`config.mk`:
```
export PLATFORM = ihp-sg13g2
export DESIGN_NAME = wb_master_seq
export DESIGN_NICKNAME = d
export VERILOG_FILES = /design/src/rtl/wb_master_pkg.sv /design/src/rtl/wb_timeout_counter.sv /design/src/rtl/wb_master_seq.sv
export SDC_FILE = /design/constraint.sdc
export NUM_CORES = 1
export LEC_CHECK = 0
export BUFFER_PORTS_ARGS = -buffer_cell sg13g2_buf_2
export CORE_ASPECT_RATIO = 2
export CORE_MARGIN = 25
export CORE_UTILIZATION = 53
export CTS_CLUSTER_DIAMETER = 40
export DETAILED_ROUTE_END_ITERATION = 10
export MAX_ROUTING_LAYER = Metal4
export PLACE_DENSITY = 0.87
export REMOVE_ABC_BUFFERS = 1
export SLEW_MARGIN = 15
export SYNTH_ARGS = -nofsm -noshare
export SYNTH_HDL_FRONTEND = slang
export SYNTH_HIERARCHICAL = 1
export SYNTH_SLANG_ARGS = --single-unit
```
`constraint.sdc`:
```
create_clock -name wb_clk_i -period 3.9 [get_ports wb_clk_i]
set_clock_uncertainty 0.05 [all_clocks]
set_input_delay 0.195 -clock wb_clk_i [delete_from_list [all_inputs] [get_ports wb_clk_i]]
set_output_delay 0.195 -clock wb_clk_i [all_outputs]
set_load 0.01 [all_outputs]
```
`src/rtl/wb_master_pkg.sv`:
```
// ---------------------------------------------------------------------------
// wb_master_pkg
// Shared definitions for the single-transaction Wishbone master sequencer:
//   - state_t            : sequencer FSM state encoding
//   - TIMEOUT_CYCLES_DEF : default number of bus cycles to wait for an ack
//   - TMO_CNT_W          : width of the timeout counter (covers 1..255)
// ---------------------------------------------------------------------------
package wb_master_pkg;

  localparam int unsigned TIMEOUT_CYCLES_DEF = 16;
  localparam int unsigned TMO_CNT_W          = 8;

  typedef enum logic [1:0] {
    ST_IDLE = 2'd0,
    ST_BUS  = 2'd1,
    ST_RESP = 2'd2
  } state_t;

endpackage

```
`src/rtl/wb_timeout_counter.sv`:
```
// ---------------------------------------------------------------------------
// wb_timeout_counter
// Counts bus cycles that ended without an acknowledge.
// Ports:
//   clk, rst_n : clock, asynchronous active-low reset
//   clear      : synchronous clear (held while the master is not on the bus)
//   enable     : count this cycle (bus cycle without ack)
//   expired    : the current bus cycle is the last one allowed before abort
// ---------------------------------------------------------------------------
module wb_timeout_counter
  import wb_master_pkg::*;
#(
  parameter int unsigned LIMIT = TIMEOUT_CYCLES_DEF
) (
  input  logic clk,
  input  logic rst_n,
  input  logic clear,
  input  logic enable,
  output logic expired
);

  // count_r holds the number of completed unacknowledged bus cycles, so when
  // it equals LIMIT-1 the cycle in progress is the LIMIT-th one.
  localparam logic [TMO_CNT_W-1:0] LAST = TMO_CNT_W'(LIMIT - 1);

  logic [TMO_CNT_W-1:0] count_r;

  // Unacknowledged-cycle counter, saturating at LAST so it can never wrap.
  always_ff @(posedge clk or negedge rst_n) begin
    if (!rst_n) begin
      count_r <= {TMO_CNT_W{1'b0}};
    end else if (clear) begin
      count_r <= {TMO_CNT_W{1'b0}};
    end else if (enable && (count_r != LAST)) begin
      count_r <= count_r + TMO_CNT_W'(1);
    end else begin
      count_r <= count_r;
    end
  end

  assign expired = (count_r == LAST);

endmodule

```
`src/rtl/wb_master_seq.sv`:
```
// ---------------------------------------------------------------------------
// wb_master_seq
// Turns one command (valid/ready) into one classic Wishbone cycle and returns
// one response (valid/ready). At most one transaction is in flight. A cycle
// without ack for TIMEOUT_CYCLES bus cycles is aborted with rsp_err=1.
// Ports:
//   wb_clk_i, wb_rst_ni        : clock, asynchronous active-low reset
//   cmd_valid/ready, cmd_we/adr/dat/sel : command channel
//   rsp_valid/ready, rsp_dat/err        : response channel
//   wbm_cyc_o/stb_o/we_o/sel_o/adr_o/dat_o : registered Wishbone request
//   wbm_ack_i, wbm_dat_i       : Wishbone responder ack and read data
// ---------------------------------------------------------------------------
module wb_master_seq
  import wb_master_pkg::*;
#(
  parameter int unsigned TIMEOUT_CYCLES     = TIMEOUT_CYCLES_DEF,
  parameter logic [31:0] RESP_ON_WRITE_DATA = 32'h0000_0000
) (
  input  logic        wb_clk_i,
  input  logic        wb_rst_ni,
  input  logic        cmd_valid,
  output logic        cmd_ready,
  input  logic        cmd_we,
  input  logic [31:0] cmd_adr,
  input  logic [31:0] cmd_dat,
  input  logic [3:0]  cmd_sel,
  output logic        rsp_valid,
  input  logic        rsp_ready,
  output logic [31:0] rsp_dat,
  output logic        rsp_err,
  output logic        wbm_cyc_o,
  output logic        wbm_stb_o,
  output logic        wbm_we_o,
  output logic [3:0]  wbm_sel_o,
  output logic [31:0] wbm_adr_o,
  output logic [31:0] wbm_dat_o,
  input  logic        wbm_ack_i,
  input  logic [31:0] wbm_dat_i
);

  state_t      state_r, state_s;
  logic        cmd_ready_r, cmd_ready_s;
  logic        cyc_r, cyc_s;
  logic        we_r, we_s;
  logic [3:0]  sel_r, sel_s;
  logic [31:0] adr_r, adr_s;
  logic [31:0] dat_r, dat_s;
  logic        rsp_valid_r, rsp_valid_s;
  logic [31:0] rsp_dat_r, rsp_dat_s;
  logic        rsp_err_r, rsp_err_s;
  logic        cnt_clear_s, cnt_en_s, expired_s;

  wb_timeout_counter #(
    .LIMIT (TIMEOUT_CYCLES)
  ) u_tmo (
    .clk     (wb_clk_i),
    .rst_n   (wb_rst_ni),
    .clear   (cnt_clear_s),
    .enable  (cnt_en_s),
    .expired (expired_s)
  );

  // Next-state and next-output computation; every register holds by default.
  always_comb begin
    state_s     = state_r;
    cyc_s       = cyc_r;
    we_s        = we_r;
    sel_s       = sel_r;
    adr_s       = adr_r;
    dat_s       = dat_r;
    rsp_valid_s = rsp_valid_r;
    rsp_dat_s   = rsp_dat_r;
    rsp_err_s   = rsp_err_r;
    cnt_clear_s = 1'b1;
    cnt_en_s    = 1'b0;
    cmd_ready_s = 1'b0;

    case (state_r)
      ST_IDLE: begin
        // cmd_ready_r gates acceptance so nothing is taken in the first
        // cycle out of reset, before cmd_ready has risen.
        if (cmd_valid && cmd_ready_r) begin
          state_s = ST_BUS;
          cyc_s   = 1'b1;
          we_s    = cmd_we;
          sel_s   = cmd_sel;
          adr_s   = cmd_adr;
          dat_s   = cmd_dat;
        end else begin
          state_s = ST_IDLE;
        end
      end

      ST_BUS: begin
        cnt_clear_s = 1'b0;
        // Ack is checked before expiry so a coincident ack completes normally.
        if (wbm_ack_i) begin
          state_s     = ST_RESP;
          rsp_valid_s = 1'b1;
          rsp_dat_s   = we_r ? RESP_ON_WRITE_DATA : wbm_dat_i;
          rsp_err_s   = 1'b0;
        end else if (expired_s) begin
          state_s     = ST_RESP;
          rsp_valid_s = 1'b1;
          rsp_dat_s   = 32'h0000_0000;
          rsp_err_s   = 1'b1;
        end else begin
          cnt_en_s = 1'b1;
        end
        // Request fields return to zero together with cyc.
        if (state_s != ST_BUS) begin
          cyc_s = 1'b0;
          we_s  = 1'b0;
          sel_s = 4'h0;
          adr_s = 32'h0000_0000;
          dat_s = 32'h0000_0000;
        end else begin
          cyc_s = 1'b1;
        end
      end

      ST_RESP: begin
        if (rsp_ready) begin
          state_s     = ST_IDLE;
          rsp_valid_s = 1'b0;
          rsp_dat_s   = 32'h0000_0000;
          rsp_err_s   = 1'b0;
        end else begin
          state_s = ST_RESP;
        end
      end

      default: begin
        state_s     = ST_IDLE;
        cyc_s       = 1'b0;
        we_s        = 1'b0;
        sel_s       = 4'h0;
        adr_s       = 32'h0000_0000;
        dat_s       = 32'h0000_0000;
        rsp_valid_s = 1'b0;
        rsp_dat_s   = 32'h0000_0000;
        rsp_err_s   = 1'b0;
      end
    endcase

    // Ready is registered from the next state, so it rises the cycle after
    // a response is consumed rather than in the consuming cycle.
    cmd_ready_s = (state_s == ST_IDLE);
  end

  // State and output registers; reset aborts any bus cycle without response.
  always_ff @(posedge wb_clk_i or negedge wb_rst_ni) begin
    if (!wb_rst_ni) begin
      state_r     <= ST_IDLE;
      cmd_ready_r <= 1'b0;
      cyc_r       <= 1'b0;
      we_r        <= 1'b0;
      sel_r       <= 4'h0;
      adr_r       <= 32'h0000_0000;
      dat_r       <= 32'h0000_0000;
      rsp_valid_r <= 1'b0;
      rsp_dat_r   <= 32'h0000_0000;
      rsp_err_r   <= 1'b0;
    end else begin
      state_r     <= state_s;
      cmd_ready_r <= cmd_ready_s;
      cyc_r       <= cyc_s;
      we_r        <= we_s;
      sel_r       <= sel_s;
      adr_r       <= adr_s;
      dat_r       <= dat_s;
      rsp_valid_r <= rsp_valid_s;
      rsp_dat_r   <= rsp_dat_s;
      rsp_err_r   <= rsp_err_s;
    end
  end

  assign cmd_ready = cmd_ready_r;
  assign rsp_valid = rsp_valid_r;
  assign rsp_dat   = rsp_dat_r;
  assign rsp_err   = rsp_err_r;
  assign wbm_cyc_o = cyc_r;
  assign wbm_stb_o = cyc_r;
  assign wbm_we_o  = we_r;
  assign wbm_sel_o = sel_r;
  assign wbm_adr_o = adr_r;
  assign wbm_dat_o = dat_r;

endmodule

```
==> impl_metrics.json, run 1 <==
{
  "yosysTopAreaCellShare_pct": 62.8,
  "initial_core_util_pct": 54.2,
  "place_hpwl_um": 19800,
  "fillCellCount": 445,
  "regArea_um2": 5630,
  "cts-root-buf": "buf_8",
  "firstDrtPassIters": 5,
  "drv_fanout": 1,
  "setup_ws_ps": 1570,
  "ys_seq_area_share_pct": 62.8,
  "fin_nets": 1014,
  "rr_worst_depth": 9,
  "drive_above_1_share_pct": 28.5,
  "combPwrFrac_pct": 24.5,
  "area_growth_pct": 58.8,
  "r2r_start": "u_tmo/count_r[4]$_DFFE_PN0P_",
  "p_seq_share_pct": 43.1,
  "min_to": "state_r[1]$_DFF_PN0_",
  "cp-end-kind": "flip-flop",
  "taps": 0,
  "crit_path_start_kind": "flip-flop",
  "vdd_ir_drop_max_mv": 3.43,
  "rrSetupSlack_ps": 1570,
  "synthDistinctLibCells": 26,
  "die_w_um": 142,
  "fin_crit_ps": 2330,
  "path_clk_slew_ps": 30,
  "ant_nets": 0,
  "ys_ff_latch": 115,
  "grt_pass1_vias": 5792,
  "cts_tree": "built",
  "syn_area_um2": 8970,
  "wl_um": 36100,
  "grt_start_max_net_pins": 17,
  "cts_buffer_depth": 3,
  "multi_input_area_um2": 2410,
  "final_core_util_pct": 86.1,
  "worstPathArrival_ps": 2500,
  "wl_per_cell_um": 39.2,
  "slew_viol_final": 0,
  "rsz0062_at_grt": "false",
  "dieArea_um2": 33200,
  "num_vias": 6135,
  "core-area_um2": 16500,
  "portBuffers": 211,
  "cp_max_fo": 8,
  "gp_congestion": 0.788,
  "p_int_mw": 3.87,
  "drc": 0,
  "fin_crit_sh_pct": 59.6,
  "switchingPower_mw": 1.54,
  "cts_sinks": 115,
  "setup_violations": 0,
  "grt_usage_pct": 20.6,
  "tightest_slew_ps": 517,
  "sw_frac_of_total_pct": 28.5,
  "r2r-end": "wbm_dat_o[6]$_DFFE_PN0P_",
  "final_hold_viol_count": 0,
  "clkPwrFrac_pct": 32.4,
  "grt_pass1_wl_um": 51200,
  "htree_levels": 5,
  "worst-setup-path-type": "flip-flop to flip-flop",
  "max-slew-margin-rel_pct": 79.4,
  "synth_cells": 517,
  "post_synth.cell_area_avg_um2": 17.4,
  "clk_latency_ps": 360,
  "crit_required_ps": 4080,
  "antenna_found_initial": 0,
  "ys.flop_type": "dfrbpq_1",
  "yosysWarnings": 4,
  "fp.dieH_um": 234,
  "violations": "fanout limit",
  "drt_iter0_markers": 627,
  "vias_per_cell": 6.68,
  "pre_cts_ws_ps": 1740,
  "synth_commonest_cells": "dfrbpq_1 (115), o21ai_1 (112), inv_1 (106), nand3_1 (104), buf_1 (22)",
  "cap_violations": 0,
  "status": "complete, but fails checks",
  "synth_area_leaders": "dfrbpq_1 (63%), o21ai_1 (11%), nand3_1 (11%)",
  "hold_depth": 3,
  "yosysTopAreaCell": "dfrbpq_1",
  "synth_most_common_cell": "dfrbpq_1",
  "hp-start": "rsp_ready",
  "static-leakage-power_nw": 316,
  "clock.fmax_mhz": 430,
  "cts_setup_buffers": 0,
  "diodes": 0,
  "hold_class": "input pin to flip-flop",
  "overflow": 0,
  "rows": 48,
  "tns_ps": 0,
  "io_pins": 212,
  "numCtsBuffers": 49,
  "power.density_nw_per_um2": 380
}
sequential cells by signal, indices dropped and copies added (netlist names):
name,cells
cmd_ready,1
rsp_dat,32
rsp_err,1
rsp_valid,1
state_r,2
u_tmo/count_r,8
wbm_adr_o,32
wbm_cyc_o,1
wbm_dat_o,32
wbm_sel_o,4
wbm_we_o,1
per-stage QoR:
step	area (um^2)	power [mW]	std cells	hold WS, ps
2_1_floorplan	8620	2.80	480	242
3_3_place_gp	11000	3.37	755	235
3_5_place_dp	11000	3.43	755	238
4_1_cts	14200	5.22	918	0.115
5_1_grt	14200	5.59	919	39.8
6_report	14200	5.41	919	51.3
critical path: stages (launching register included):
cell and delay [ps]:
dfrbpq_1 220, nor4_2 280, and4_1 210, nor2_1 80, a22oi_1 280, buf_1 250
buf_1 250, buf_1 220, buf_1 230, o21ai_1 120
power groups by stage:
stage	logic (mW)	clock network, mW	registers, mW
after floorplan	0.456	0	2.35
after global placement	1.08	0	2.29
after detailed placement	1.14	0	2.30
after CTS	1.22	1.70	2.30
after global routing	1.43	1.81	2.35
final	1.33	1.75	2.33
layer usage:
layer / wire, um / part of all wire [%] / track usage, %
Metal3: 12900 / 36 / 17.7
Metal4: 5230 / 14 / 4.14
Metal5: 0 / 0 / -
Metal2: 18000 / 50 / 40.8
cell usage in the layout, fill, tap and decap left out:
master and n:
nand3b_1 1, nor2b_2 1, buf_1 64, or4_1 1, mux2_1 2, nand3_1 104
buf_2 211, nor4_2 1, buf_16 16, inv_1 119, nand4_1 2, dfrbpq_1 115
a22oi_1 1, and4_1 2, o21ai_1 112, nand2b_1 3, or2_1 1, a21o_1 1
dlygate4sd3_1 102, nand2_1 1, a21oi_1 8, buf_8 33, nor3_1 2, nor2_1 5
nor2b_1 3, or3_1 3, and2_1 5
cell type report:
type / count / area share [%]
inverter: 106 / 4.05
multi-input combinational: 259 / 16.9
timing repair buffer: 377 / 28.4
clock inverter: 13 / 0.497
clock buffer: 49 / 10.6
sequential: 115 / 39.6
worst max-delay path by stage:
stage,depth (start not counted),to,start
finish,9,wbm_dat_o[6]$_DFFE_PN0P_,u_tmo/count_r[4]$_DFFE_PN0P_
global route,9,wbm_dat_o[6]$_DFFE_PN0P_,u_tmo/count_r[4]$_DFFE_PN0P_
CTS,9,wbm_dat_o[6]$_DFFE_PN0P_,u_tmo/count_r[4]$_DFFE_PN0P_
detailed placement,9,wbm_dat_o[6]$_DFFE_PN0P_,u_tmo/count_r[4]$_DFFE_PN0P_
global placement,9,wbm_adr_o[0]$_DFFE_PN0P_,u_tmo/count_r[4]$_DFFE_PN0P_
floorplan,5,wbm_adr_o[0]$_DFFE_PN0P_,u_tmo/count_r[4]$_DFFE_PN0P_
cell families after synthesis:
family / share of synthesized area (%)
buffers and inverters: 10.3
flip-flops: 62.8
multiplexers: 0.405
AND/OR/NAND/NOR: 14.1
AO/OA/AOI/OAI: 12.4
what timing repair did:
action | 4_1_cts | 5_1_grt
hold buffers | 101 | 1
endpoints found under the hold margin | 101 | 2
gates resized for setup | 0 | 0
(Power assumes the default switching activity.)
==> inputs of run 2 (changes only) <==
--- a/config.mk
+++ b/config.mk
@@ -8,11 +8,11 @@
 export BUFFER_PORTS_ARGS = -buffer_cell sg13g2_buf_2
 export CORE_ASPECT_RATIO = 2
 export CORE_MARGIN = 25
-export CORE_UTILIZATION = 53
+export CORE_UTILIZATION = 50
 export CTS_CLUSTER_DIAMETER = 40
 export DETAILED_ROUTE_END_ITERATION = 10
 export MAX_ROUTING_LAYER = Metal4
-export PLACE_DENSITY = 0.87
+export PLACE_DENSITY = 0.82
 export REMOVE_ABC_BUFFERS = 1
 export SLEW_MARGIN = 15
 export SYNTH_ARGS = -nofsm -noshare
==> constraint.sdc (replaced) <==
create_clock -name wb_clk_i -period 2.3 [get_ports wb_clk_i]
set_clock_uncertainty 0.05 [all_clocks]
set_input_delay 0.115 -clock wb_clk_i [delete_from_list [all_inputs] [get_ports wb_clk_i]]
set_output_delay 0.115 -clock wb_clk_i [all_outputs]
set_load 0.01 [all_outputs]
==> impl_metrics.json, run 2 (synthesis results as in run 1) <==
{
  "gp_congestion": 0.762,
  "final_common_cell": "buf_2",
  "clock.fmax_mhz": 524,
  "num_vias": 5771,
  "max_stage_delay_ps": 480,
  "die_w_um": 145,
  "ctsHoldBuffers": 104,
  "final_hold_viol_count": 0,
  "rsz0062_at_grt": "false",
  "violations": "fanout limit",
  "vias_per_cell": 6.23,
  "htree_levels": 5,
  "drc": 0,
  "setup_violations": 0,
  "cts_sinks": 115,
  "place_hpwl_um": 19700,
  "static-leakage-power_nw": 364,
  "cts_buffer_depth": 3,
  "worst-setup-path-type": "flip-flop to flip-flop",
  "cts_tree": "built",
  "initial_core_util_pct": 51.5,
  "dieArea_um2": 34600,
  "cp-end-kind": "flip-flop",
  "clk_latency_ps": 360,
  "diodes": 0,
  "ctsResizeCount": 0,
  "slew_viol_final": 0,
  "stdcell_count": 926,
  "taps": 0,
  "fin_crit_ps": 1910,
  "wl_metal2_um": 17600,
  "grt_pass1_wl_um": 47400,
  "overflow": 0,
  "cts_setup_buffers": 0,
  "io_pins": 212,
  "firstDrtPassIters": 4,
  "crit_start": "u_tmo/count_r[4]$_DFFE_PN0P_",
  "r2r_start": "u_tmo/count_r[4]$_DFFE_PN0P_",
  "wl_per_cell_um": 35.3,
  "route.metal4.wl_um": 2330,
  "crit_required_ps": 2480,
  "grt_pass1_vias": 5617,
  "tightest_slew_ps": 581,
  "path_clk_slew_ps": 30,
  "crit_end": "rsp_dat[21]$_DFFE_PN0P_",
  "hold_class": "input pin to flip-flop",
  "fin_nets": 1021,
  "cpMostUsedCell": "o21ai_1",
  "worstPathArrival_ps": 2080,
  "antenna_found_initial": 0,
  "worst_path_max_delay_cell": "o21ai_1",
  "layout_common_cells": "buf_2 (216), inv_1 (119), dfrbpq_1 (115), o21ai_1 (112)",
  "dr_wl_metal3_um": 12800,
  "vdd_ir_drop_max_mv": 7.75,
  "crit_path_cell_trace": "nor4_2 > and4_1 > nor2_1 > o21ai_1 > buf_1 > o21ai_1",
  "total_power_mw": 9.10,
  "grt_start_max_net_pins": 17,
  "wl_um": 32700,
  "fp.dieH_um": 239,
  "core-area_um2": 17400,
  "rows": 49,
  "area_growth_pct": 59.7,
  "fillCellCount": 533,
  "ant_nets": 0,
  "rr_worst_depth": 6,
  "cts-root-buf": "buf_8",
  "numCtsBuffers": 49,
  "cp_max_fo": 8,
  "crit_path_start_kind": "flip-flop",
  "status": "complete, but fails checks",
  "cap_violations": 0,
  "power.density_nw_per_um2": 635,
  "r2r-end": "rsp_dat[21]$_DFFE_PN0P_",
  "drive_above_1_share_pct": 28.9,
  "max-slew-margin-rel_pct": 76.8,
  "rrSetupSlack_ps": 390,
  "dp.cells": 760,
  "drt_iter0_markers": 577,
  "final_core_util_pct": 82.2,
  "drv_fanout": 1,
  "fin_crit_sh_pct": 82.9,
  "portBuffers": 211,
  "grt_usage_pct": 17.6
}
## run 2: worst min path at each step
stage,start,slack [ps],end,depth (start not counted)
after floorplan,wb_rst_ni,160,cmd_ready$_DFF_PN0_,0
after global placement,wbm_dat_i[26],230,rsp_dat[26]$_DFFE_PN0P_,3
after detailed placement,cmd_dat[21],230,wbm_dat_o[21]$_DFFE_PN0P_,3
after CTS,cmd_valid,20,wbm_cyc_o$_DFFE_PN0P_,4
after global routing,cmd_valid,60,wbm_cyc_o$_DFFE_PN0P_,4
final,cmd_valid,80,wbm_cyc_o$_DFFE_PN0P_,4
## run 2: area by class of cell
class,instances,area (um^2),area share (%)
flip-flops and latches,115,5630,39.3
clock inverters,13,70.8,0.494
multi-input cells,259,2410,16.8
inverters,106,577,4.03
clock buffers,49,1500,10.5
repair buffers,384,4130,28.8
## run 2: layer usage
metal   track usage, %  up-vias  part of all wire (%)
Metal4            1.41        0                   7.1
Metal3            16.8      321                    39
Metal5               -        -                     0
Metal1               -     2603                     -
Metal2            34.7     2847                    54
## run 2: power by group
| group | internal (mW) | switching [mW] |
|---|---|---|
| combinational | 0.857 | 1.38 |
| clock | 2.08 | 0.863 |
| sequential | 3.65 | 0.276 |
| total | 6.58 | 2.51 |
## run 2: per-stage QoR
step	setup TNS (ps)	hold slack (ps)	area (um^2)	setup slack [ps]
finish	0	76.9	14300	393
global route	0	55.6	14300	227
CTS	0	21.7	14300	468
detailed placement	0	234	11100	487
global placement	0	230	11100	610
floorplan	-14750	162	8620	-214
## run 2: critical path, delay by kind of cell (launching register included)
kind,cells,cell delay (ps)
compound gates,2,610
simple gates,3,610
buf+inv,1,290
flops,1,220
==> inputs of run 3 (changes only) <==
--- a/config.mk
+++ b/config.mk
@@ -5,10 +5,11 @@
 export SDC_FILE = /design/constraint.sdc
 export NUM_CORES = 1
 export LEC_CHECK = 0
+export ABC_AREA = 1
 export BUFFER_PORTS_ARGS = -buffer_cell sg13g2_buf_2
 export CORE_ASPECT_RATIO = 2
 export CORE_MARGIN = 25
-export CORE_UTILIZATION = 50
+export CORE_UTILIZATION = 51
 export CTS_CLUSTER_DIAMETER = 40
 export DETAILED_ROUTE_END_ITERATION = 10
 export MAX_ROUTING_LAYER = Metal4
==> constraint.sdc (replaced) <==
create_clock -name wb_clk_i -period 1.97 [get_ports wb_clk_i]
set_clock_uncertainty 0.05 [all_clocks]
set_input_delay 0.0985 -clock wb_clk_i [delete_from_list [all_inputs] [get_ports wb_clk_i]]
set_output_delay 0.0985 -clock wb_clk_i [all_outputs]
set_load 0.01 [all_outputs]
==> impl_metrics.json, run 3 <==
{
  "drive_above_1_share_pct": 30.0,
  "ant_nets": 0,
  "diodes": 0,
  "r2r_start": "u_tmo/count_r[6]$_DFFE_PN0P_",
  "violations": "fanout limit",
  "synth_cells": 607,
  "max_stage_delay_ps": 210,
  "io_pins": 212,
  "num_vias": 5949,
  "vdd_ir_drop_max_mv": 8.79,
  "crit_end": "wbm_adr_o[17]$_DFFE_PN0P_",
  "yosysTopAreaCellShare_pct": 57.4,
  "fin_crit_sh_pct": 82.2,
  "yosysTopAreaCell": "dfrbpq_1",
  "syn_area_um2": 9810,
  "synth_commonest_cells": "nand2_1 (233), dfrbpq_1 (115), nand3_1 (74), nor2b_1 (70), nand2_2 (25)",
  "tightest_slew_ps": 352,
  "fin_crit_ps": 1620,
  "layout_common_cells": "nand2_1 (233), buf_2 (215), dfrbpq_1 (115), dlygate4sd3_1 (105), nand3_1 (74)",
  "fillCellCount": 676,
  "setup_violations": 0,
  "htree_levels": 5,
  "static-leakage-power_nw": 390,
  "rsz0062_at_grt": "false",
  "stdcell_count": 1020,
  "final_core_util_pct": 80.3,
  "yosysWarnings": 4,
  "hold_class": "input pin to flip-flop",
  "rrSetupSlack_ps": 350,
  "cp_max_fo": 7,
  "core-area_um2": 18800,
  "ys.flop_type": "dfrbpq_1",
  "cts_buffer_depth": 3,
  "dr_wl_metal3_um": 12900,
  "synth_compound_area_share_pct": 0.555,
  "synth_comb_area_leader": "simple AND/OR/NAND/NOR gates",
  "grt_start_max_net_pins": 17,
  "route.metal4.wl_um": 2060,
  "firstDrtPassIters": 4,
  "synth_most_common_cell": "nand2_1",
  "yosys.area_share.simple_pct": 36.1,
  "final_common_cell": "nand2_1",
  "wl_per_cell_um": 31.1,
  "grt_pass1_vias": 5954,
  "area_growth_pct": 53.9,
  "vias_per_cell": 5.83,
  "post_synth.cell_area_avg_um2": 16.2,
  "rr_worst_depth": 10,
  "drc": 0,
  "max-slew-margin-rel_pct": 86.0,
  "synth_xor_area_share_pct": 0,
  "final_hold_viol_count": 0,
  "portBuffers": 211,
  "grt_pass1_wl_um": 47300,
  "crit_path_start_kind": "flip-flop",
  "synthDistinctLibCells": 21,
  "crit_start": "u_tmo/count_r[6]$_DFFE_PN0P_",
  "path_clk_slew_ps": 20,
  "antenna_found_initial": 0,
  "r2r-end": "wbm_adr_o[17]$_DFFE_PN0P_",
  "wl_um": 31700,
  "grt_usage_pct": 16.5,
  "synthMuxAreaShare_pct": 0,
  "overflow": 0,
  "place_hpwl_um": 20100,
  "rows": 51,
  "slew_viol_final": 0,
  "drt_iter0_markers": 544,
  "crit_path_cell_trace": "nor2_1 > nand2_1 > nor2_2 > nor2_1 > nand2_1 > buf_1 > buf_1 > buf_1 > nand3_1 > nand2_1",
  "cp-end-kind": "flip-flop",
  "clock.fmax_mhz": 618,
  "power.density_nw_per_um2": 753,
  "cap_violations": 0,
  "dieArea_um2": 36400,
  "worstPathArrival_ps": 1800,
  "total_power_mw": 11.4,
  "cts_sinks": 115,
  "initial_core_util_pct": 52.2,
  "synth_area_leaders": "dfrbpq_1 (57%), nand2_1 (17%), nand3_1 (6.8%)",
  "status": "complete, but fails checks",
  "drv_fanout": 1,
  "fin_nets": 1115,
  "numCtsBuffers": 49,
  "taps": 0,
  "cts-root-buf": "buf_8",
  "crit_required_ps": 2150,
  "ys_seq_area_share_pct": 57.4,
  "ys_ff_latch": 115,
  "tns_ps": 0,
  "worst_path_max_delay_cell": "buf_1",
  "wl_metal2_um": 16700,
  "cts_tree": "built",
  "timing.hold.ws_ps": 202,
  "gp_congestion": 0.781,
  "ctsResizeCount": 0,
  "worst-setup-path-type": "flip-flop to flip-flop",
  "fp.dieH_um": 246,
  "clk_latency_ps": 360,
  "dp.cells": 853,
  "die_w_um": 148
}
-- run 3: metal layers --
layer,vias up,GRT usage (%),part of all wire (%)
Metal1,2813,-,-
Metal2,2838,31.4,53
Metal3,298,16.5,41
Metal4,0,1.66,6.5
Metal5,-,-,0
-- run 3: cell families after synthesis --
logic type | Yosys count
AO/OA/AOI/OAI | 6
AND/OR/NAND/NOR | 428
flip-flops | 115
buffers and inverters | 58
-- run 3: final cells by class --
| class | count | area (um^2) | share of cell area, % |
|---|---|---|---|
| clock buffers | 49 | 1500 | 9.97 |
| multi-input cells | 434 | 3590 | 23.8 |
| clock inverters | 13 | 70.8 | 0.469 |
| inverters | 18 | 111 | 0.733 |
| flip-flops and latches | 115 | 5630 | 37.3 |
| repair buffers | 391 | 4180 | 27.7 |
-- run 3: how the worst min path moves through the flow --
stage	startpoint	end	slack, ps	cells after the start
2_1_floorplan	wb_rst_ni	cmd_ready$_DFF_PN0_	150	0
3_3_place_gp	wbm_dat_i[26]	rsp_dat[26]$_DFFE_PN0P_	220	3
3_5_place_dp	wbm_dat_i[14]	rsp_dat[14]$_DFFE_PN0P_	220	3
4_1_cts	cmd_valid	wbm_dat_o[28]$_DFFE_PN0P_	210	5
5_1_grt	wbm_dat_i[0]	rsp_dat[0]$_DFFE_PN0P_	240	4
6_report	cmd_valid	wbm_dat_o[28]$_DFFE_PN0P_	200	5
-- run 3: where the power goes --
part           switching [mW]  total (mW)  internal, mW
Sequential              0.384        4.86          4.48
Combinational            1.90        3.11          1.22
Clock                   0.968        3.39          2.42
-- run 3: repair_timing --
| action | 4_1_cts | 5_1_grt |
|---|---|---|
| hold endpoints to repair | 106 | 0 |
| setup buffers | 0 | 0 |
| hold buffers | 105 | 0 |
-- run 3: per-stage QoR --
step	setup slack [ps]	instance area [um^2]
floorplan	-572	9340
global placement	504	11800
detailed placement	442	11800
CTS	395	15100
global route	207	15100
finish	351	15100
-- run 3: worst max-delay path: cells and delay by family, from the launching register on --
| kind | cells | cell delay [ps] |
|---|---|---|
| AND/OR/NAND/NOR | 7 | 660 |
| buffers and inverters | 3 | 580 |
| flip-flops | 1 | 200 |
